<file path="src/rtl/placar_bcd_acumulador_pkg.sv">
// Shared scoreboard definitions: accumulator FSM states, BCD limits and step direction.
// The display packer and the other team's accumulator import this package too.
package placar_pkg;

    typedef enum logic {
        OCIOSO = 1'b0,
        PASSO  = 1'b1
    } estado_t;

    localparam logic [3:0] BCD_MAX       = 4'd9;
    localparam logic       DIR_SOMA      = 1'b0;
    localparam logic       DIR_SUB       = 1'b1;
    localparam int         LIMITE_PADRAO = 99;

endpackage

</file>
<file path="src/rtl/placar_bcd_acumulador_if.sv">
// Point-request handshake plus the registered score outputs of one team's accumulator.
interface placar_bcd_acumulador_if;

    logic       pts_valid;
    logic       pts_ready;
    logic [1:0] pts_val;
    logic       pts_sub;
    logic       limpar;
    logic [3:0] unidade;
    logic [3:0] dezena;
    logic       saturou;
    logic       ocupado;

    modport master (
        output pts_valid, pts_val, pts_sub, limpar,
        input  pts_ready, unidade, dezena, saturou, ocupado
    );

    modport slave (
        input  pts_valid, pts_val, pts_sub, limpar,
        output pts_ready, unidade, dezena, saturou, ocupado
    );

endinterface

</file>
<file path="src/rtl/placar_bcd_acumulador_bcd_passo.sv">
// One BCD digit stepped by +1/-1 when i_carry is set; o_carry is the carry or borrow out.
module bcd_passo
    import placar_pkg::*;
(
    input  logic [3:0] i_digito,
    input  logic       i_dir,
    input  logic       i_carry,
    output logic [3:0] o_digito,
    output logic       o_carry
);

    // NOTE: every output gets a default first so no path leaves it unassigned (no latch).
    always_comb begin
        o_digito = i_digito;
        o_carry  = 1'b0;
        if (i_carry) begin
            if (i_dir == DIR_SOMA) begin
                if (i_digito >= BCD_MAX) begin
                    o_digito = 4'd0;
                    o_carry  = 1'b1;
                end else begin
                    o_digito = i_digito + 4'd1;
                end
            end else begin
                if (i_digito == 4'd0) begin
                    o_digito = BCD_MAX;
                    o_carry  = 1'b1;
                end else begin
                    o_digito = i_digito - 4'd1;
                end
            end
        end
    end

endmodule

</file>
<file path="src/rtl/placar_bcd_acumulador.sv">
// Per-team two-digit BCD score: accepts +/-1..3 requests and applies them one point per clock,
// saturating at LIMITE on add and clamping at 00 on subtract.
module placar_bcd_acumulador
    import placar_pkg::*;
#(
    parameter int LIMITE = LIMITE_PADRAO
)
(
    input  logic                    clk,
    input  logic                    rst,
    placar_bcd_acumulador_if.slave  bus
);

    localparam logic [3:0] LIM_DEZ = 4'(LIMITE / 10);
    localparam logic [3:0] LIM_UNI = 4'(LIMITE % 10);

    estado_t    r_estado,  w_prox_estado;
    logic [1:0] r_resta,   w_prox_resta;
    logic       r_dir,     w_prox_dir;
    logic [3:0] r_unidade, w_prox_unidade;
    logic [3:0] r_dezena,  w_prox_dezena;
    logic       r_saturou, w_prox_saturou;

    logic [3:0] w_uni_passo, w_dez_passo;
    logic       w_carry_uni, w_carry_dez;
    logic       w_aceita, w_no_limite, w_satura, w_trava;

    bcd_passo u_passo_uni (
        .i_digito (r_unidade),
        .i_dir    (r_dir),
        .i_carry  (1'b1),
        .o_digito (w_uni_passo),
        .o_carry  (w_carry_uni)
    );

    bcd_passo u_passo_dez (
        .i_digito (r_dezena),
        .i_dir    (r_dir),
        .i_carry  (w_carry_uni),
        .o_digito (w_dez_passo),
        .o_carry  (w_carry_dez)
    );

    assign bus.pts_ready = (r_estado == OCIOSO) && !bus.limpar && !rst;
    assign w_aceita      = bus.pts_valid && bus.pts_ready;
    assign w_no_limite   = (r_dezena == LIM_DEZ) && (r_unidade == LIM_UNI);
    // A carry/borrow out of the tens digit means the step would leave 00..99.
    assign w_satura      = (r_dir == DIR_SOMA) && (w_no_limite || w_carry_dez);
    assign w_trava       = (r_dir == DIR_SUB) && w_carry_dez;

    always_comb begin
        w_prox_estado  = r_estado;
        w_prox_resta   = r_resta;
        w_prox_dir     = r_dir;
        w_prox_unidade = r_unidade;
        w_prox_dezena  = r_dezena;
        w_prox_saturou = r_saturou;

        if (bus.limpar) begin
            w_prox_estado  = OCIOSO;
            w_prox_resta   = 2'd0;
            w_prox_unidade = 4'd0;
            w_prox_dezena  = 4'd0;
            w_prox_saturou = 1'b0;
        end else begin
            case (r_estado)
                OCIOSO: begin
                    if (w_aceita && (bus.pts_val != 2'd0)) begin
                        w_prox_resta  = bus.pts_val;
                        w_prox_dir    = bus.pts_sub;
                        w_prox_estado = PASSO;
                    end
                end
                PASSO: begin
                    if (w_satura) begin
                        w_prox_saturou = 1'b1;
                        w_prox_resta   = 2'd0;
                        w_prox_estado  = OCIOSO;
                    end else if (w_trava) begin
                        w_prox_resta   = 2'd0;
                        w_prox_estado  = OCIOSO;
                    end else begin
                        w_prox_unidade = w_uni_passo;
                        w_prox_dezena  = w_dez_passo;
                        w_prox_resta   = r_resta - 2'd1;
                        if (r_resta == 2'd1) begin
                            w_prox_estado = OCIOSO;
                        end
                    end
                end
                default: w_prox_estado = OCIOSO;
            endcase
        end
    end

    // NOTE: sequential state uses non-blocking assignments so all registers update together.
    always_ff @(posedge clk) begin
        if (rst) begin
            r_estado  <= OCIOSO;
            r_resta   <= 2'd0;
            r_dir     <= DIR_SOMA;
            r_unidade <= 4'd0;
            r_dezena  <= 4'd0;
            r_saturou <= 1'b0;
        end else begin
            r_estado  <= w_prox_estado;
            r_resta   <= w_prox_resta;
            r_dir     <= w_prox_dir;
            r_unidade <= w_prox_unidade;
            r_dezena  <= w_prox_dezena;
            r_saturou <= w_prox_saturou;
        end
    end

    assign bus.unidade = r_unidade;
    assign bus.dezena  = r_dezena;
    assign bus.saturou = r_saturou;
    assign bus.ocupado = (r_estado == PASSO);

endmodule

</file>
<file path="src/flat_wrapper.sv">
// flat-port wrapper written by rule: the top's interface ports become plain ports
module placar_bcd_acumulador_flat import placar_pkg::*;
#(
    parameter int LIMITE = LIMITE_PADRAO
)
  (clk, rst, bus_pts_valid, bus_pts_val, bus_pts_sub, bus_limpar, bus_pts_ready, bus_unidade, bus_dezena, bus_saturou, bus_ocupado);
  placar_bcd_acumulador_if bus_i ();
  input  logic clk;
  input  logic rst;
  input wire logic [$bits(bus_i.pts_valid)-1:0] bus_pts_valid;
  input wire logic [$bits(bus_i.pts_val)-1:0] bus_pts_val;
  input wire logic [$bits(bus_i.pts_sub)-1:0] bus_pts_sub;
  input wire logic [$bits(bus_i.limpar)-1:0] bus_limpar;
  output wire logic [$bits(bus_i.pts_ready)-1:0] bus_pts_ready;
  output wire logic [$bits(bus_i.unidade)-1:0] bus_unidade;
  output wire logic [$bits(bus_i.dezena)-1:0] bus_dezena;
  output wire logic [$bits(bus_i.saturou)-1:0] bus_saturou;
  output wire logic [$bits(bus_i.ocupado)-1:0] bus_ocupado;
  assign bus_i.pts_valid = bus_pts_valid;
  assign bus_i.pts_val = bus_pts_val;
  assign bus_i.pts_sub = bus_pts_sub;
  assign bus_i.limpar = bus_limpar;
  assign bus_pts_ready = bus_i.pts_ready;
  assign bus_unidade = bus_i.unidade;
  assign bus_dezena = bus_i.dezena;
  assign bus_saturou = bus_i.saturou;
  assign bus_ocupado = bus_i.ocupado;
  placar_bcd_acumulador #(.LIMITE(LIMITE)) u_core (.clk(clk), .rst(rst), .bus(bus_i));
endmodule
</file>
<file path="config.mk">
export PLATFORM = ihp-sg13g2
export DESIGN_NAME = placar_bcd_acumulador_flat
export DESIGN_NICKNAME = d
export VERILOG_FILES = /design/src/rtl/placar_bcd_acumulador_pkg.sv /design/src/rtl/placar_bcd_acumulador_if.sv /design/src/rtl/placar_bcd_acumulador_bcd_passo.sv /design/src/rtl/placar_bcd_acumulador.sv /design/src/flat_wrapper.sv
export SDC_FILE = /design/constraint.sdc
export NUM_CORES = 1
export LEC_CHECK = 0
export BUFFER_PORTS_ARGS = -buffer_cell sg13g2_buf_4
export CAP_MARGIN = 20
export CORE_UTILIZATION = 46
export DETAILED_ROUTE_END_ITERATION = 16
export PLACE_DENSITY = 0.69
export SLEW_MARGIN = 20
export SYNTH_ARGS = -nofsm -noshare
export SYNTH_HDL_FRONTEND = slang
export SYNTH_SLANG_ARGS = --single-unit
</file>
<file path="constraint.sdc">
create_clock -name clk -period 1.2 [get_ports clk]
set_input_delay 0.06 -clock clk [delete_from_list [all_inputs] [get_ports clk]]
set_output_delay 0.06 -clock clk [all_outputs]
set_load 0.005 [all_outputs]
</file>
<file path="ihp-sg13g2_excerpts/config.mk">
# Excerpt of ihp-sg13g2/config.mk
# A value set with ?= is a default, which the design's own settings replace.
export DONT_USE_CELLS += \
sg13g2_lgcp_1 \
sg13g2_sighold \
sg13g2_slgcp_1 \
sg13g2_dfrbp_2
export IO_PLACER_V ?= Metal2
export IO_PLACER_H ?= Metal3
export CORE_MARGIN ?= 17.5
export PLACE_DENSITY ?= 0.65
export MIN_ROUTING_LAYER    ?= Metal2
export MAX_ROUTING_LAYER    ?= Metal5
</file>
<file path="ihp-sg13g2_excerpts/tech.lef">
# Excerpt of ihp-sg13g2/lef/sg13g2_tech.lef
LAYER Metal1
  TYPE ROUTING ;
  DIRECTION HORIZONTAL ;
  PITCH 0.42 ;
  WIDTH 0.16 ;
END Metal1
LAYER Metal2
  TYPE ROUTING ;
  DIRECTION VERTICAL ;
  PITCH 0.48 ;
  WIDTH 0.20 ;
END Metal2
LAYER Metal3
  TYPE ROUTING ;
  DIRECTION HORIZONTAL ;
  PITCH 0.42 ;
  WIDTH 0.20 ;
END Metal3
LAYER Metal4
  TYPE ROUTING ;
  DIRECTION VERTICAL ;
  PITCH 0.48 ;
  WIDTH 0.20 ;
END Metal4
LAYER Metal5
  TYPE ROUTING ;
  DIRECTION HORIZONTAL ;
  PITCH 0.42 ;
  WIDTH 0.20 ;
END Metal5
# Excerpt of ihp-sg13g2/lef/sg13g2_stdcell.lef
SITE CoreSite
  CLASS CORE ;
  SIZE 0.48 BY 3.78 ;
END CoreSite
</file>
<file path="ihp-sg13g2_excerpts/setRC.tcl">
# Excerpt of ihp-sg13g2/setRC.tcl
# Resistance in kohm and capacitance in pF, per um of wire. Final timing uses extracted values instead.
set_layer_rc -layer Metal2 -resistance 2.53519E-03 -capacitance 1.69121E-04
set_layer_rc -layer Metal3 -resistance 1.54329E-03 -capacitance 1.82832E-04
set_layer_rc -layer Metal4 -resistance 6.31424E-04 -capacitance 1.66454E-04
set_layer_rc -layer Metal5 -resistance 6.84051E-04 -capacitance 8.57431E-05
set_wire_rc -signal -resistance 2.07259E-03 -capacitance 1.73072E-04
set_wire_rc -clock -resistance 2.48603E-03 -capacitance 1.44812E-04
</file>
<file path="ihp-sg13g2_excerpts/cells.lib">
/* Excerpt of the cell library that the flow read, with its values unchanged. It holds, for a
   selection of cell families, the type with the most total area after synthesis of the first run.
   Some cells of the worst setup path after layout of the first run are included. Delay tables are
   given for some arcs of that path, cut to the rows and columns near its slews and loads.
   Everything else is left out. */
/* ihp-sg13g2/lib/sg13g2_stdcell_typ_1p20V_25C.lib */
library (sg13g2_stdcell_typ_1p20V_25C) {
  delay_model : table_lookup;
  capacitive_load_unit (1,pf);
  leakage_power_unit : "1pW";
  time_unit : "1ns";
  voltage_unit : "1V";
  nom_temperature : 25;
  nom_voltage : 1.2;
  operating_conditions (sg13g2_stdcell_typ_1p20V_25C) {
    process : 1;
    temperature : 25;
    voltage : 1.2;
  }
  lu_table_template (TIMING_DELAY_7x7ds1) {
    variable_1 : input_net_transition;
    variable_2 : total_output_net_capacitance;
  }
  cell (sg13g2_a21oi_1) {
    area : 9.072;
    pin (Y) {
      direction : "output";
      function : "!((A1*A2)+B1)";
      max_capacitance : 0.3;
      timing () {
        related_pin : "A1";
        timing_sense : negative_unate;
        timing_type : combinational;
        cell_fall (TIMING_DELAY_7x7ds1) {
          index_1 ("0.0186, 0.0966");
          index_2 ("0.001, 0.0234, 0.039");
          values ( \
            "0.0394872, 0.134277, 0.198303", \
            "0.0686326, 0.176287, 0.240891" \
          );
        }
      }
    }
    pin (A1) {
      direction : "input";
      capacitance : 0.00301392;
    }
    pin (A2) {
      direction : "input";
      capacitance : 0.00304949;
    }
    pin (B1) {
      direction : "input";
      capacitance : 0.00287829;
    }
  }
  cell (sg13g2_a221oi_1) {
    area : 14.5152;
    cell_leakage_power : 157.856;
    pin (Y) {
      direction : "output";
      function : "!((A1*A2)+(B1*B2)+C1)";
      max_capacitance : 0.3;
    }
    pin (A1) {
      direction : "input";
      capacitance : 0.00296655;
    }
    pin (A2) {
      direction : "input";
      capacitance : 0.00300247;
    }
    pin (B1) {
      direction : "input";
      capacitance : 0.00292453;
    }
    pin (B2) {
      direction : "input";
      capacitance : 0.00302059;
    }
    pin (C1) {
      direction : "input";
      capacitance : 0.0028559;
    }
  }
  cell (sg13g2_buf_2) {
    area : 9.072;
    pin (X) {
      direction : "output";
      function : "A";
      max_capacitance : 0.6;
      timing () {
        related_pin : "A";
        timing_sense : positive_unate;
        timing_type : combinational;
        cell_rise (TIMING_DELAY_7x7ds1) {
          index_1 ("0.0186, 0.0966, 0.174");
          index_2 ("0.001, 0.0468, 0.078");
          values ( \
            "0.0560683, 0.126202, 0.169967", \
            "0.0935084, 0.164723, 0.20844", \
            "0.117733, 0.190429, 0.234213" \
          );
        }
      }
    }
    pin (A) {
      direction : "input";
      capacitance : 0.00261926;
    }
  }
  cell (sg13g2_dfrbpq_1) {
    area : 48.9888;
    cell_leakage_power : 510.516;
    pin (Q) {
      direction : "output";
      function : "IQ";
      max_capacitance : 0.3;
    }
    pin (CLK) {
      direction : "input";
      capacitance : 0.00276968;
    }
    pin (D) {
      direction : "input";
      capacitance : 0.00141962;
    }
    pin (RESET_B) {
      direction : "input";
      capacitance : 0.00508666;
    }
    ff (IQ,IQN) {
      clear : "RESET_B'";
      clocked_on : "CLK";
      next_state : "D";
    }
  }
  cell (sg13g2_dfrbpq_2) {
    area : 50.8032;
    pin (Q) {
      direction : "output";
      function : "IQ";
      max_capacitance : 0.6;
      timing () {
        related_pin : "CLK";
        timing_sense : non_unate;
        timing_type : rising_edge;
        cell_fall (TIMING_DELAY_7x7ds1) {
          index_1 ("0.0186, 0.0966");
          index_2 ("0.001, 0.0468");
          values ( \
            "0.166796, 0.229169", \
            "0.204373, 0.266674" \
          );
        }
      }
    }
    pin (CLK) {
      direction : "input";
      capacitance : 0.00277906;
    }
    pin (D) {
      direction : "input";
      capacitance : 0.00142328;
    }
    pin (RESET_B) {
      direction : "input";
      capacitance : 0.00513072;
    }
    ff (IQ,IQN) {
      clear : "RESET_B'";
      clocked_on : "CLK";
      next_state : "D";
    }
  }
  cell (sg13g2_nand3b_1) {
    area : 12.7008;
    pin (Y) {
      direction : "output";
      function : "!(!A_N*B*C)";
      max_capacitance : 0.3;
      timing () {
        related_pin : "C";
        timing_sense : negative_unate;
        timing_type : combinational;
        cell_fall (TIMING_DELAY_7x7ds1) {
          index_1 ("0.174, 0.3294");
          index_2 ("0.001, 0.0234");
          values ( \
            "0.10193, 0.253028", \
            "0.125252, 0.297875" \
          );
        }
      }
    }
    pin (A_N) {
      direction : "input";
      capacitance : 0.00222256;
    }
    pin (B) {
      direction : "input";
      capacitance : 0.00297309;
    }
    pin (C) {
      direction : "input";
      capacitance : 0.00298984;
    }
  }
  cell (sg13g2_nor2b_1) {
    area : 9.072;
    cell_leakage_power : 130.258;
    pin (Y) {
      direction : "output";
      function : "!(A+!B_N)";
      max_capacitance : 0.3;
    }
    pin (A) {
      direction : "input";
      capacitance : 0.00292348;
    }
    pin (B_N) {
      direction : "input";
      capacitance : 0.00226593;
    }
  }
  cell (sg13g2_nor4_2) {
    area : 21.7728;
    pin (Y) {
      direction : "output";
      function : "!(A+B+C+D)";
      max_capacitance : 0.6;
      timing () {
        related_pin : "B";
        timing_sense : negative_unate;
        timing_type : combinational;
        cell_rise (TIMING_DELAY_7x7ds1) {
          index_1 ("0.0186, 0.0966");
          index_2 ("0.001, 0.0468");
          values ( \
            "0.106402, 0.381209", \
            "0.131772, 0.407908" \
          );
        }
      }
    }
    pin (A) {
      direction : "input";
      capacitance : 0.00575888;
    }
    pin (B) {
      direction : "input";
      capacitance : 0.00571716;
    }
    pin (C) {
      direction : "input";
      capacitance : 0.00567206;
    }
    pin (D) {
      direction : "input";
      capacitance : 0.00553397;
    }
  }
}
</file>
== Yosys cells after proc, flatten, opt, wreduce, memory -nomap -nowiden ==
Cells that the tools add are included.
Cells by class
  reduce and logical (&&, ||, !) cells: 18
  bitwise logic cells: 5
  equality and inequality tests: 4
  mux-type cells: 22
  add/sub/neg operators: 5
  order comparisons: 2
Operator list (number)
  two-way mux 4 bit: 6
  two-way mux 1 bit: 11
  adder 4 x 1 -> 4 bit, second input constant: 2
  equality test 4 bit, second input constant: 2
  greater-or-equal comparator 4 bit, second input constant: 2
  logical NOT 4 bit: 2
  subtractor 4 x 1 -> 4 bit, second input constant: 2
  logical AND 1 bit: 7
  two-way mux 2 bit: 3
  AND reduction 3 bit: 2
  inverter 1 bit: 5
  one-hot mux 2 bit (2 select lines): 1
  AND reduction 4 bit: 1
  equality test 2 x 1 -> 1 bit, second input constant: 1
  logical NOT 1 bit: 2
  inequality test 2 bit, second input constant: 1
  one-hot mux 1 bit (2 select lines): 1
  AND reduction 2 bit: 1
  nonzero test 2 bit: 1
  OR reduction 2 bit: 1
  subtractor 2 x 1 -> 2 bit, second input constant: 1
  logical OR 1 bit: 1
Word-level totals
  register bits: 13

== Longest topological paths before layout ==
Gate-level depths: netlist of the first run.
  word-level depth: 8
  mapped depth: 7
  mapped depth without buffers: 5

== Modules after synthesis ==
Synthesis of the first run repeated with hierarchy kept, for this count alone.
Unflattened totals
  cell total of the unflattened synthesis: 162
  area total of the unflattened synthesis: 2228.0 µm²
Modules (own cells, without submodules)
  placar_bcd_acumulador: area each 1201.1 µm², seq. area each 636.9 µm², times used 1, cells each 74
  bcd_passo: area each 513.4 µm², seq. area each 0.0 µm², times used 2, cells each 44

== Least setup slack after synthesis of the first run ==
OpenSTA, ideal clock, no wires.
  kind: flip-flop to flip-flop
  start: register u_core.r_unidade[1] (netlist: u_core.bus.unidade[1])
  end: register u_core.r_dezena[3] (netlist: u_core.bus.dezena[3])
  arrival time: 1.022 ns
  slack: 0.042 ns
  library setup time: 0.136 ns
  path buffers: 1
  stages on the path, launching flop included: 7
  path through: dfrbpq_1 -> buf_16 -> nor4_2 -> nand3b_1 -> a221oi_1 -> a21oi_1 -> nor4_2
On the way
  cells in the longest elaborated chain, start to end: 8
RTL lines
  from (decl): line placar_bcd_acumulador.sv:20  | logic [3:0] r_unidade, w_prox_unidade;
  from (signal assigned): line placar_bcd_acumulador.sv:109  | r_unidade <= w_prox_unidade;
  greater-or-equal comparator 4 bit / logical NOT 4 bit (equally long branches): line placar_bcd_acumulador_bcd_passo.sv:18, placar_bcd_acumulador_bcd_passo.sv:25
  two-way mux 1 bit (on tied branches): line placar_bcd_acumulador_bcd_passo.sv:18, placar_bcd_acumulador_bcd_passo.sv:25
  two-way mux 1 bit: line placar_bcd_acumulador_bcd_passo.sv:17  | if (i_dir == DIR_SOMA) begin
  two-way mux 1 bit: line placar_bcd_acumulador_bcd_passo.sv:16  | if (i_carry) begin
  logical OR 1 bit: line placar_bcd_acumulador.sv:48  | assign w_satura = (r_dir == DIR_SOMA) && (w_no_limite || w_carry_dez);
  logical AND 1 bit: line placar_bcd_acumulador.sv:48
  inverter 1 bit (no source line)
  AND reduction 4 bit (no source line) (*)
  to (signal assigned): line placar_bcd_acumulador.sv:110  | r_dezena <= w_prox_dezena;
  to (decl): line placar_bcd_acumulador.sv:21  | logic [3:0] r_dezena, w_prox_dezena;
Mark *: on every way between the ends. The rest lies on a longest branch, timed or not.
A chain may end at the register's enable or synchronous reset.

== Worst setup path in the final report of the first run ==
Same ends and word-level chain as after synthesis.

== Cells and area after synthesis of the first run, for the excerpt's cell types ==
Instances and area
  dfrbpq_1: number 13, area of all instances 636.9 µm²
  a221oi_1: number 7, area of all instances 101.6 µm²
  nor2b_1: number 11, area of all instances 99.8 µm²
  nor4_2: number 4, area of all instances 87.1 µm²
  a21oi_1: number 8, area of all instances 72.6 µm²
  buf_2: number 4, area of all instances 36.3 µm²
  nand3b_1: number 1, area of all instances 12.7 µm²
  types not in the excerpt (26): number 82, area of all instances 878.0 µm²
  all cells: number 130, area of all instances 1924.9 µm²

== Slew, load and delay along the final worst setup path of the first run ==
Extracted parasitics: loads include the wires, and delays are computed at the effective capacitance, not at the whole load.
Launch
  kind: flip-flop to flip-flop
  clock arrival at the launching flip-flop: 0.1707 ns
Arcs
  dfrbpq_2: arc CLK to Q, edges rise to fall, wire delay to the input 0.0000 ns, input transition 0.0748 ns, load 0.0201 pF, arc delay 0.2197 ns
  nor4_2: arc B to Y, edges fall to rise, wire delay to the input 0.0004 ns, input transition 0.0435 ns, load 0.0187 pF, arc delay 0.2206 ns
  nand3b_1: arc C to Y, edges rise to fall, wire delay to the input 0.0004 ns, input transition 0.2094 ns, load 0.0043 pF, arc delay 0.1304 ns
  a221oi_1: arc B1 to Y, edges fall to rise, wire delay to the input 0.0000 ns, input transition 0.0759 ns, load 0.0056 pF, arc delay 0.1568 ns
  buf_2: arc A to X, edges rise to rise, wire delay to the input 0.0001 ns, input transition 0.1376 ns, load 0.0210 pF, arc delay 0.1376 ns
  a21oi_1: arc A1 to Y, edges rise to fall, wire delay to the input 0.0004 ns, input transition 0.0559 ns, load 0.0062 pF, arc delay 0.0770 ns
  nor4_2: arc D to Y, edges fall to rise, wire delay to the input 0.0000 ns, input transition 0.0598 ns, load 0.0028 pF, arc delay 0.0858 ns
At the end point
  arrival time: 1.1999 ns
  data required time: 1.2507 ns
  slack: 0.0508 ns

==> reports/qor.csv, run 1 <==
stage;metric;value;unit
final_layout;share of layout cells above drive strength 1;19.89;%
timing;clock skew;5.993;ps
route;post-DR vias/cell;5.818;
timing;final worst path period need;1149;ps
route;drt total wl;3.507;mm
clock_tree;Num CTS Buffers;3;
global_routing;GRT Residual Overflow;0;
status;run status;finished, final reports clean;
yosys;syn avg cell area;14.81;um^2
timing;Hold WS;41.13;ps
setup_path;Worst Setup Start Kind;flop;
floorplanning;initial core utilization;49.49;%
timing;relative slew slack;89.08;%
timing;Final Hold Fails;0;
place;pre-CTS WS;-8.746;ps
global_routing;initial antenna violation count;0;
clock_tree;CTS tree;done;
setup_path;Worst EP arrival;1200;ps
setup_path;CP endpoint kind;flop;
final_layout;Area Overhead vs Synth;17.81;%
timing;pins over their fanout limit;0;
timing;Worst Max-Slew Pin Slew;273.8;ps
route;wl on Metal2;1.809;mm
yosys;Seq cells post-synth;13;
yosys;count of cell types in the netlist;33;
yosys;Area contributors post-synth;dfrbpq_1 (33%), a221oi_1 (5.3%), nor2b_1 (5.2%);
global_routing;pin count of the biggest net entering global routing;9;
global_routing;vias in the first global route;1027;
clock_tree;Longest Clk Path Bufs;2;
yosys;Yosys warnings;1;
floorplanning;core box area;3890;um^2
floorplanning;# rows;16;
pwr;Combinational Power Share;9.3;%
timing;fin crit share;95.77;%
flow_run;max cap viols;0;
floorplanning;I/O pins;18;
pwr;cell area power density;359.9;nW/um^2
place;GPL Wtd Cong;0.4998;
route;Antenna Violating Nets Remaining;0;
route;drt wl/cell;19.93;um
pwr;P_leak;109.8;nW
pwr;total power;0.8162;mW
final_layout;NumNets Final;184;
timing;Achievable Freq;0.8702;GHz
clock_tree;worst skew pair latency;180;ps
clock_tree;CTS clk-pin slew, worst paths;80;ps
timing;Final setup viols;0;
worst_hold_path;hold crit path type;in2reg;
pwr;Max IR drop VDD;0.003795;V
floorplanning;die height;99.69;um
yosys;cells after synthesis;130;
yosys;top cell type's share of synthesized area;33.08;%
clock_tree;root buffer cell;buf_2;
timing;post-route worst setup slack;50.78;ps
global_routing;total track usage;5.226;%
timing;unrepaired setup endpoints after global routing;true;
yosys;Mapped Area;1925;um^2
route;WL Metal4;104;um
pwr;Net Sw Frac;16.83;%
timing;Final Max Tran Viols;0;
route;vias post-DR;1024;
place;post-DP HPWL;2.750;mm
route;# DRC;0;
setup_path;worst-path fanout max;4;
floorplanning;die area;9938;um^2
global_routing;global-route wire length before repair;5.796;mm
yosys;Synth area leader;dfrbpq_1;
pwr;Clk network pwr share;18.0;%
route;drt first pass iters;4;
pwr;internal power;0.6788;mW
final_layout;Antenna diodes;0;
clock_tree;H-tree depth;1;
pwr;NetSw;0.1373;mW
final_layout;Fillers;229;
route;DRT iter0 DRCs;41;
floorplanning;Die X-Extent;99.69;um
route;Metal3 routed WL;1.593;mm
yosys;sequential share of the synthesized area;33.08;%
setup_path;Crit Path Category;reg2reg;
floorplanning;Well-Tap Cells;0;
setup_path;WP data required;1250;ps
pwr;register share of total power;72.8;%
clock_tree;CTS Sinks;13;
place;number of port buffers;17;
==> cell usage after synthesis (all sizes together) <==
master and instances:
and4 1, and3 3, tiehi 1, dfrbpq 13, a221oi 7, nand2 9, mux2 1, and2 4
nor2 8, nand3b 1, buf 12, xnor2 1, a21o 1, nand2b 2, nor2b 11, or3 2
or2 5, nand4 2, inv 7, a21oi 8, nor4 7, nand3 5, o21ai 8, a22oi 4
nor3 7
==> path summary, 6_finish.rpt <==
path	from	end	slack (ps)	cells after the start
max	u_core.bus.unidade[1]	u_core.bus.dezena[3]	50	6
min	bus_pts_sub	u_core.r_dir	40	3
max reg2reg	u_core.bus.unidade[1]	u_core.bus.dezena[3]	50	6
min reg2reg	u_core.bus.unidade[1]	u_core.bus.unidade[1]	350	2
==> routing by layer <==
| layer | up-vias | track usage, % | share of wire [%] |
|---|---|---|---|
| Metal5 | - | 0 | 0 |
| Metal4 | 0 | 0.1002 | 3.0 |
| Metal3 | 17 | 8.441 | 45 |
| Metal2 | 454 | 12.92 | 52 |
| Metal1 | 553 | - | - |
==> stage by stage <==
step / util [%] / instance area, um^2 / instances / TNS (ps)
global route: 58.30 / 2268 / 176 / -62.45
detailed placement: 55.64 / 2165 / 166 / -8.746
CTS: 57.14 / 2223 / 172 / 0
global placement: 55.64 / 2165 / 166 / 0
floorplan: - / 2012 / 142 / 0
finish: 58.30 / 2268 / 176 / 0
==> layout make-up <==
type	count	area, um^2	area share (%)
Inverter	7	39.92	1.760
Multi-Input combinational cell	97	1011	44.56
Sequential cell	13	644.1	28.40
Clock inverter	1	5.443	0.2400
Tie cell	13	94.35	4.160
Clock buffer	3	27.22	1.200
Timing Repair Buffer	42	446.3	19.68
==> flip-flops by register name, indices dropped and copies added (netlist names) <==
name / flops
u_core.bus.unidade: 4
u_core.bus.saturou: 1
u_core.r_resta: 2
u_core.r_dir: 1
u_core.bus.dezena: 4
u_core.bus.ocupado: 1
==> kinds of logic (layout without fill, tap and decap cells) <==
kind of cell / after synthesis / after routing / synth area share, %
AO/OA/AOI/OAI: 28 / 28 / 15.73
flip-flops: 13 / 13 / 33.08
XOR/XNOR: 1 / 1 / 0.7541
multiplexers: 1 / 1 / 0.9426
other: 1 / 13 / 0.3770
AND/OR/NAND/NOR: 67 / 67 / 34.88
buffers and inverters: 19 / 53 / 14.23
==> power groups by stage <==
stage          Combinational (mW)  Clock (mW)  Sequential [mW]
6_report                   0.0757       0.147            0.594
5_1_grt                    0.0846       0.171            0.592
4_1_cts                    0.0731       0.154            0.592
3_5_place_dp               0.0708           0            0.607
3_3_place_gp               0.0694           0            0.606
2_1_floorplan              0.0527           0            0.605
==> critical path, cell delays in order, from the launching register on <==
cell      delay (ps)
dfrbpq_2         220
nor4_2           220
nand3b_1         130
a221oi_1         160
buf_2            140
a21oi_1           80
nor4_2            90
==> repair_timing <==
item,in CTS,in global routing
endpoints found under the hold margin,1,0
pin swaps,1,6
endpoints found under the setup margin,2,9
hold buffers,1,0
setup buffers,1,4
cloned,0,0
resized for setup,0,6
==> cells in the final DEF, fill, tap and decap left out, drive strengths merged, types with 2 or more instances in the layout <==
master / synthesis / routed
and3: 3 / 3
nor3: 7 / 7
nand3: 5 / 5
nor4: 7 / 7
inv: 7 / 8
or2: 5 / 5
dfrbpq: 13 / 13
a21oi: 8 / 8
and2: 4 / 4
a221oi: 7 / 7
or3: 2 / 2
nor2b: 11 / 11
a22oi: 4 / 4
tiehi: 1 / 13
buf: 12 / 44
o21ai: 8 / 8
nor2: 8 / 8
nand4: 2 / 2
nand2b: 2 / 2
nand2: 9 / 9
(Power assumes the default switching activity.)
==> run 2, diff against run 1 <==
--- a/config.mk
+++ b/config.mk
@@ -7,9 +7,10 @@
 export LEC_CHECK = 0
 export BUFFER_PORTS_ARGS = -buffer_cell sg13g2_buf_4
 export CAP_MARGIN = 20
-export CORE_UTILIZATION = 46
+export CORE_AREA = 18 18 81 84
 export DETAILED_ROUTE_END_ITERATION = 16
-export PLACE_DENSITY = 0.69
+export DIE_AREA = 0 0 99 102
+export PLACE_DENSITY = 0.74
 export SLEW_MARGIN = 20
 export SYNTH_ARGS = -nofsm -noshare
 export SYNTH_HDL_FRONTEND = slang
==> reports/qor.csv, run 2 (synthesis gave the netlist of run 1 again) <==
stage;metric;value;unit;change
worst_hold_path;hold-critical path depth;3;;unchanged
route;wl on Metal2;1.947;mm;+7.6%
route;WL Metal4;125;um;+20%
clock_tree;CTS Sinks;13;;unchanged
setup_path;buffers and inverters on the worst path;1;;unchanged
route;drt wl/cell;20.32;um;+2.0%
setup_path;worst r2r dst;u_core.bus.unidade[2];;
timing;Achievable Freq;0.8775;GHz;+0.85%
clock_tree;Num CTS Buffers;3;;unchanged
route;drt first pass iters;4;;unchanged
route;max layer used;Metal4;;
place;GPL Wtd Cong;0.4923;;-1.5%
setup_path;worst-path fanout max;8;;+4
place;number of port buffers;17;;unchanged
route;drt total wl;3.577;mm;+2.0%
timing;Final Hold Fails;0;;unchanged
pwr;Net Sw Frac;17.03;%;+0.20 points
pwr;Clk network pwr share;18.1;%;about the same
global_routing;pin count of the biggest net entering global routing;9;;unchanged
pwr;Combinational Power Share;9.3;%;about the same
floorplanning;initial core utilization;48.01;%;-1.5 points
clock_tree;root buffer cell;buf_2;;
pwr;internal power;0.6787;mW;about the same
status;run status;finished, final reports clean;;
clock_tree;H-tree depth;1;;unchanged
setup_path;crit path launch;u_core.bus.unidade[3];;
setup_path;Worst Setup Start Kind;flop;;
route;Antenna Violating Nets Remaining;0;;unchanged
route;# DRC;0;;unchanged
pwr;cell area power density;358.7;nW/um^2;-0.32%
setup_path;worst path cell trace;nor4_2 -> nand3_1 -> nand3_1 -> buf_4 -> a221oi_1 -> a221oi_1;;
final_layout;most frequent cells in the layout;buf_1 (22), buf_4 (18), tiehi (13);;
setup_path;WP data required;1240;ps;about the same
setup_path;R2R cell count;6;;unchanged
final_layout;NumNets Final;184;;unchanged
setup_path;Crit Path Category;reg2reg;;
setup_path;Critical Path Max Stage Delay;220;ps;about the same
flow_run;max cap viols;0;;unchanged
global_routing;GRT Residual Overflow;0;;unchanged
timing;unrepaired setup endpoints after global routing;true;;
setup_path;Slowest-stage cell, CP;nor4_2;;
worst_hold_path;Min-Delay Endpoint;u_core.r_dir;;
route;Metal3 routed WL;1.503;mm;-5.6%
place;Post-Place Cells;168;;+1.2%
final_layout;commonest non-fill, non-tap cell in the layout;buf_1;;
setup_path;Crit path max-delay family;simple AND/OR/NAND/NOR gates;;
global_routing;initial antenna violation count;0;;unchanged
final_layout;Fillers;251;;+9.6%
pwr;NetSw;0.1393;mW;+1.4%
route;DRT iter0 DRCs;59;;+44%
final_layout;share of layout cells above drive strength 1;21.02;%;+1.1 points
final_layout;storage element area;644.1;um^2;unchanged
floorplanning;# rows;17;;+1
clock_tree;Longest Clk Path Bufs;2;;unchanged
floorplanning;die height;102;um;+2.3%
setup_path;FF-to-FF setup slack;60;ps;about the same
pwr;register share of total power;72.6;%;-0.2 points
timing;Hold WS;37.02;ps;-4.116 ps
floorplanning;I/O pins;18;;unchanged
timing;pins over their fanout limit;0;;unchanged
final_layout;final non-filler cell total;176;;unchanged
final_layout;Antenna diodes;0;;unchanged
timing;Final setup viols;0;;unchanged
route;post-DR vias/cell;5.903;;+1.5%
setup_path;CP endpoint kind;flop;;
floorplanning;Well-Tap Cells;0;;unchanged
final_layout;area of the multi-input gates;1023;um^2;+1.3%
clock_tree;CTS clk-pin slew, worst paths;80;ps;about the same
worst_hold_path;HP Start;bus_pts_sub;;
clock_tree;CTS tree;done;;
route;vias post-DR;1039;;+1.5%
floorplanning;Die X-Extent;99;um;-0.69%
setup_path;Worst EP arrival;1180;ps;-20 ps
timing;clock skew;5.270;ps;-0.7238 ps
worst_hold_path;hold crit path type;in2reg;;
timing;Worst Max-Slew Pin Slew;279.0;ps;+5.147 ps
place;post-DP HPWL;2.892;mm;+5.2%
timing;Final Max Tran Viols;0;;unchanged
floorplanning;core box area;4010;um^2;+3.1%
global_routing;global-route wire length before repair;5.738;mm;-1.0%
timing;final worst path period need;1140;ps;-9.642 ps
setup_path;Critical R2R Launch;u_core.bus.unidade[3];;
pwr;P_leak;114.3;nW;+4.1%
clock_tree;worst skew pair latency;180;ps;about the same
pwr;Max IR drop VDD;0.002671;V;-30%
floorplanning;die area;10100;um^2;+1.6%
final_layout;Area Overhead vs Synth;18.47;%;
timing;relative slew slack;88.87;%;-0.21 points
global_routing;total track usage;5.017;%;-0.21 points
global_routing;vias in the first global route;946;;-7.9%
timing;fin crit share;94.96;%;-0.80 points
-- run 2: timing repair --
action / in CTS / in global routing
endpoints found under the setup margin: 0 / 6
hold buffers: 1 / 0
setup buffers: 0 / 3
endpoints found under the hold margin: 1 / 0
resized for setup: 0 / 9
-- run 2: worst max path at each step --
stage                                 end  slack, ps  cells past startpoint
floorplan            u_core.bus.dezena[3]         40                      6
global placement        u_core.r_resta[1]        100                      6
detailed placement      u_core.r_resta[1]         50                      6
CTS                     u_core.r_resta[1]         20                      6
global route        u_core.bus.unidade[2]        -30                      6
finish              u_core.bus.unidade[2]         60                      6
-- run 2: cell type report --
cell class,instances,area share [%]
Sequential cell,13,28.24
Inverter,7,1.750
Multi-Input combinational cell,97,44.87
Tie cell,13,4.137
Clock buffer,3,1.193
Timing Repair Buffer,42,19.57
Clock inverter,1,0.2387
-- run 2: power groups by stage --
| stage | sequential (mW) | combinational [mW] | clock, mW |
|---|---|---|---|
| floorplan | 0.605 | 0.0527 | 0 |
| global placement | 0.607 | 0.0680 | 0 |
| detailed placement | 0.607 | 0.0704 | 0 |
| CTS | 0.592 | 0.0725 | 0.157 |
| global route | 0.592 | 0.0839 | 0.173 |
| finish | 0.594 | 0.0760 | 0.148 |
-- run 2: metrics by stage --
stage	TNS (ps)	setup WS, ps	total power, mW	cell area, um^2	utilization, %
detailed placement	0	52.31	0.6773	2179	54.34
floorplan	0	42.43	0.6579	2012	-
CTS	0	21.95	0.8215	2228	55.57
global placement	0	98.58	0.6747	2179	54.34
finish	0	60.42	0.8182	2281	56.88
global route	-68.06	-33.28	0.8492	2281	56.88
-- run 2: tightest hold or removal path: cells and delay by family --
family	cells	cell delay, ps
AO/OA/AOI/OAI	1	50
AND/OR/NAND/NOR	1	30
buffers and inverters	1	60
-- run 2: routing by layer --
metal   GRT usage [%]  vias up
Metal1              -      551
Metal5              0        -
Metal3          7.358       31
Metal4              0        0
Metal2          13.31      457
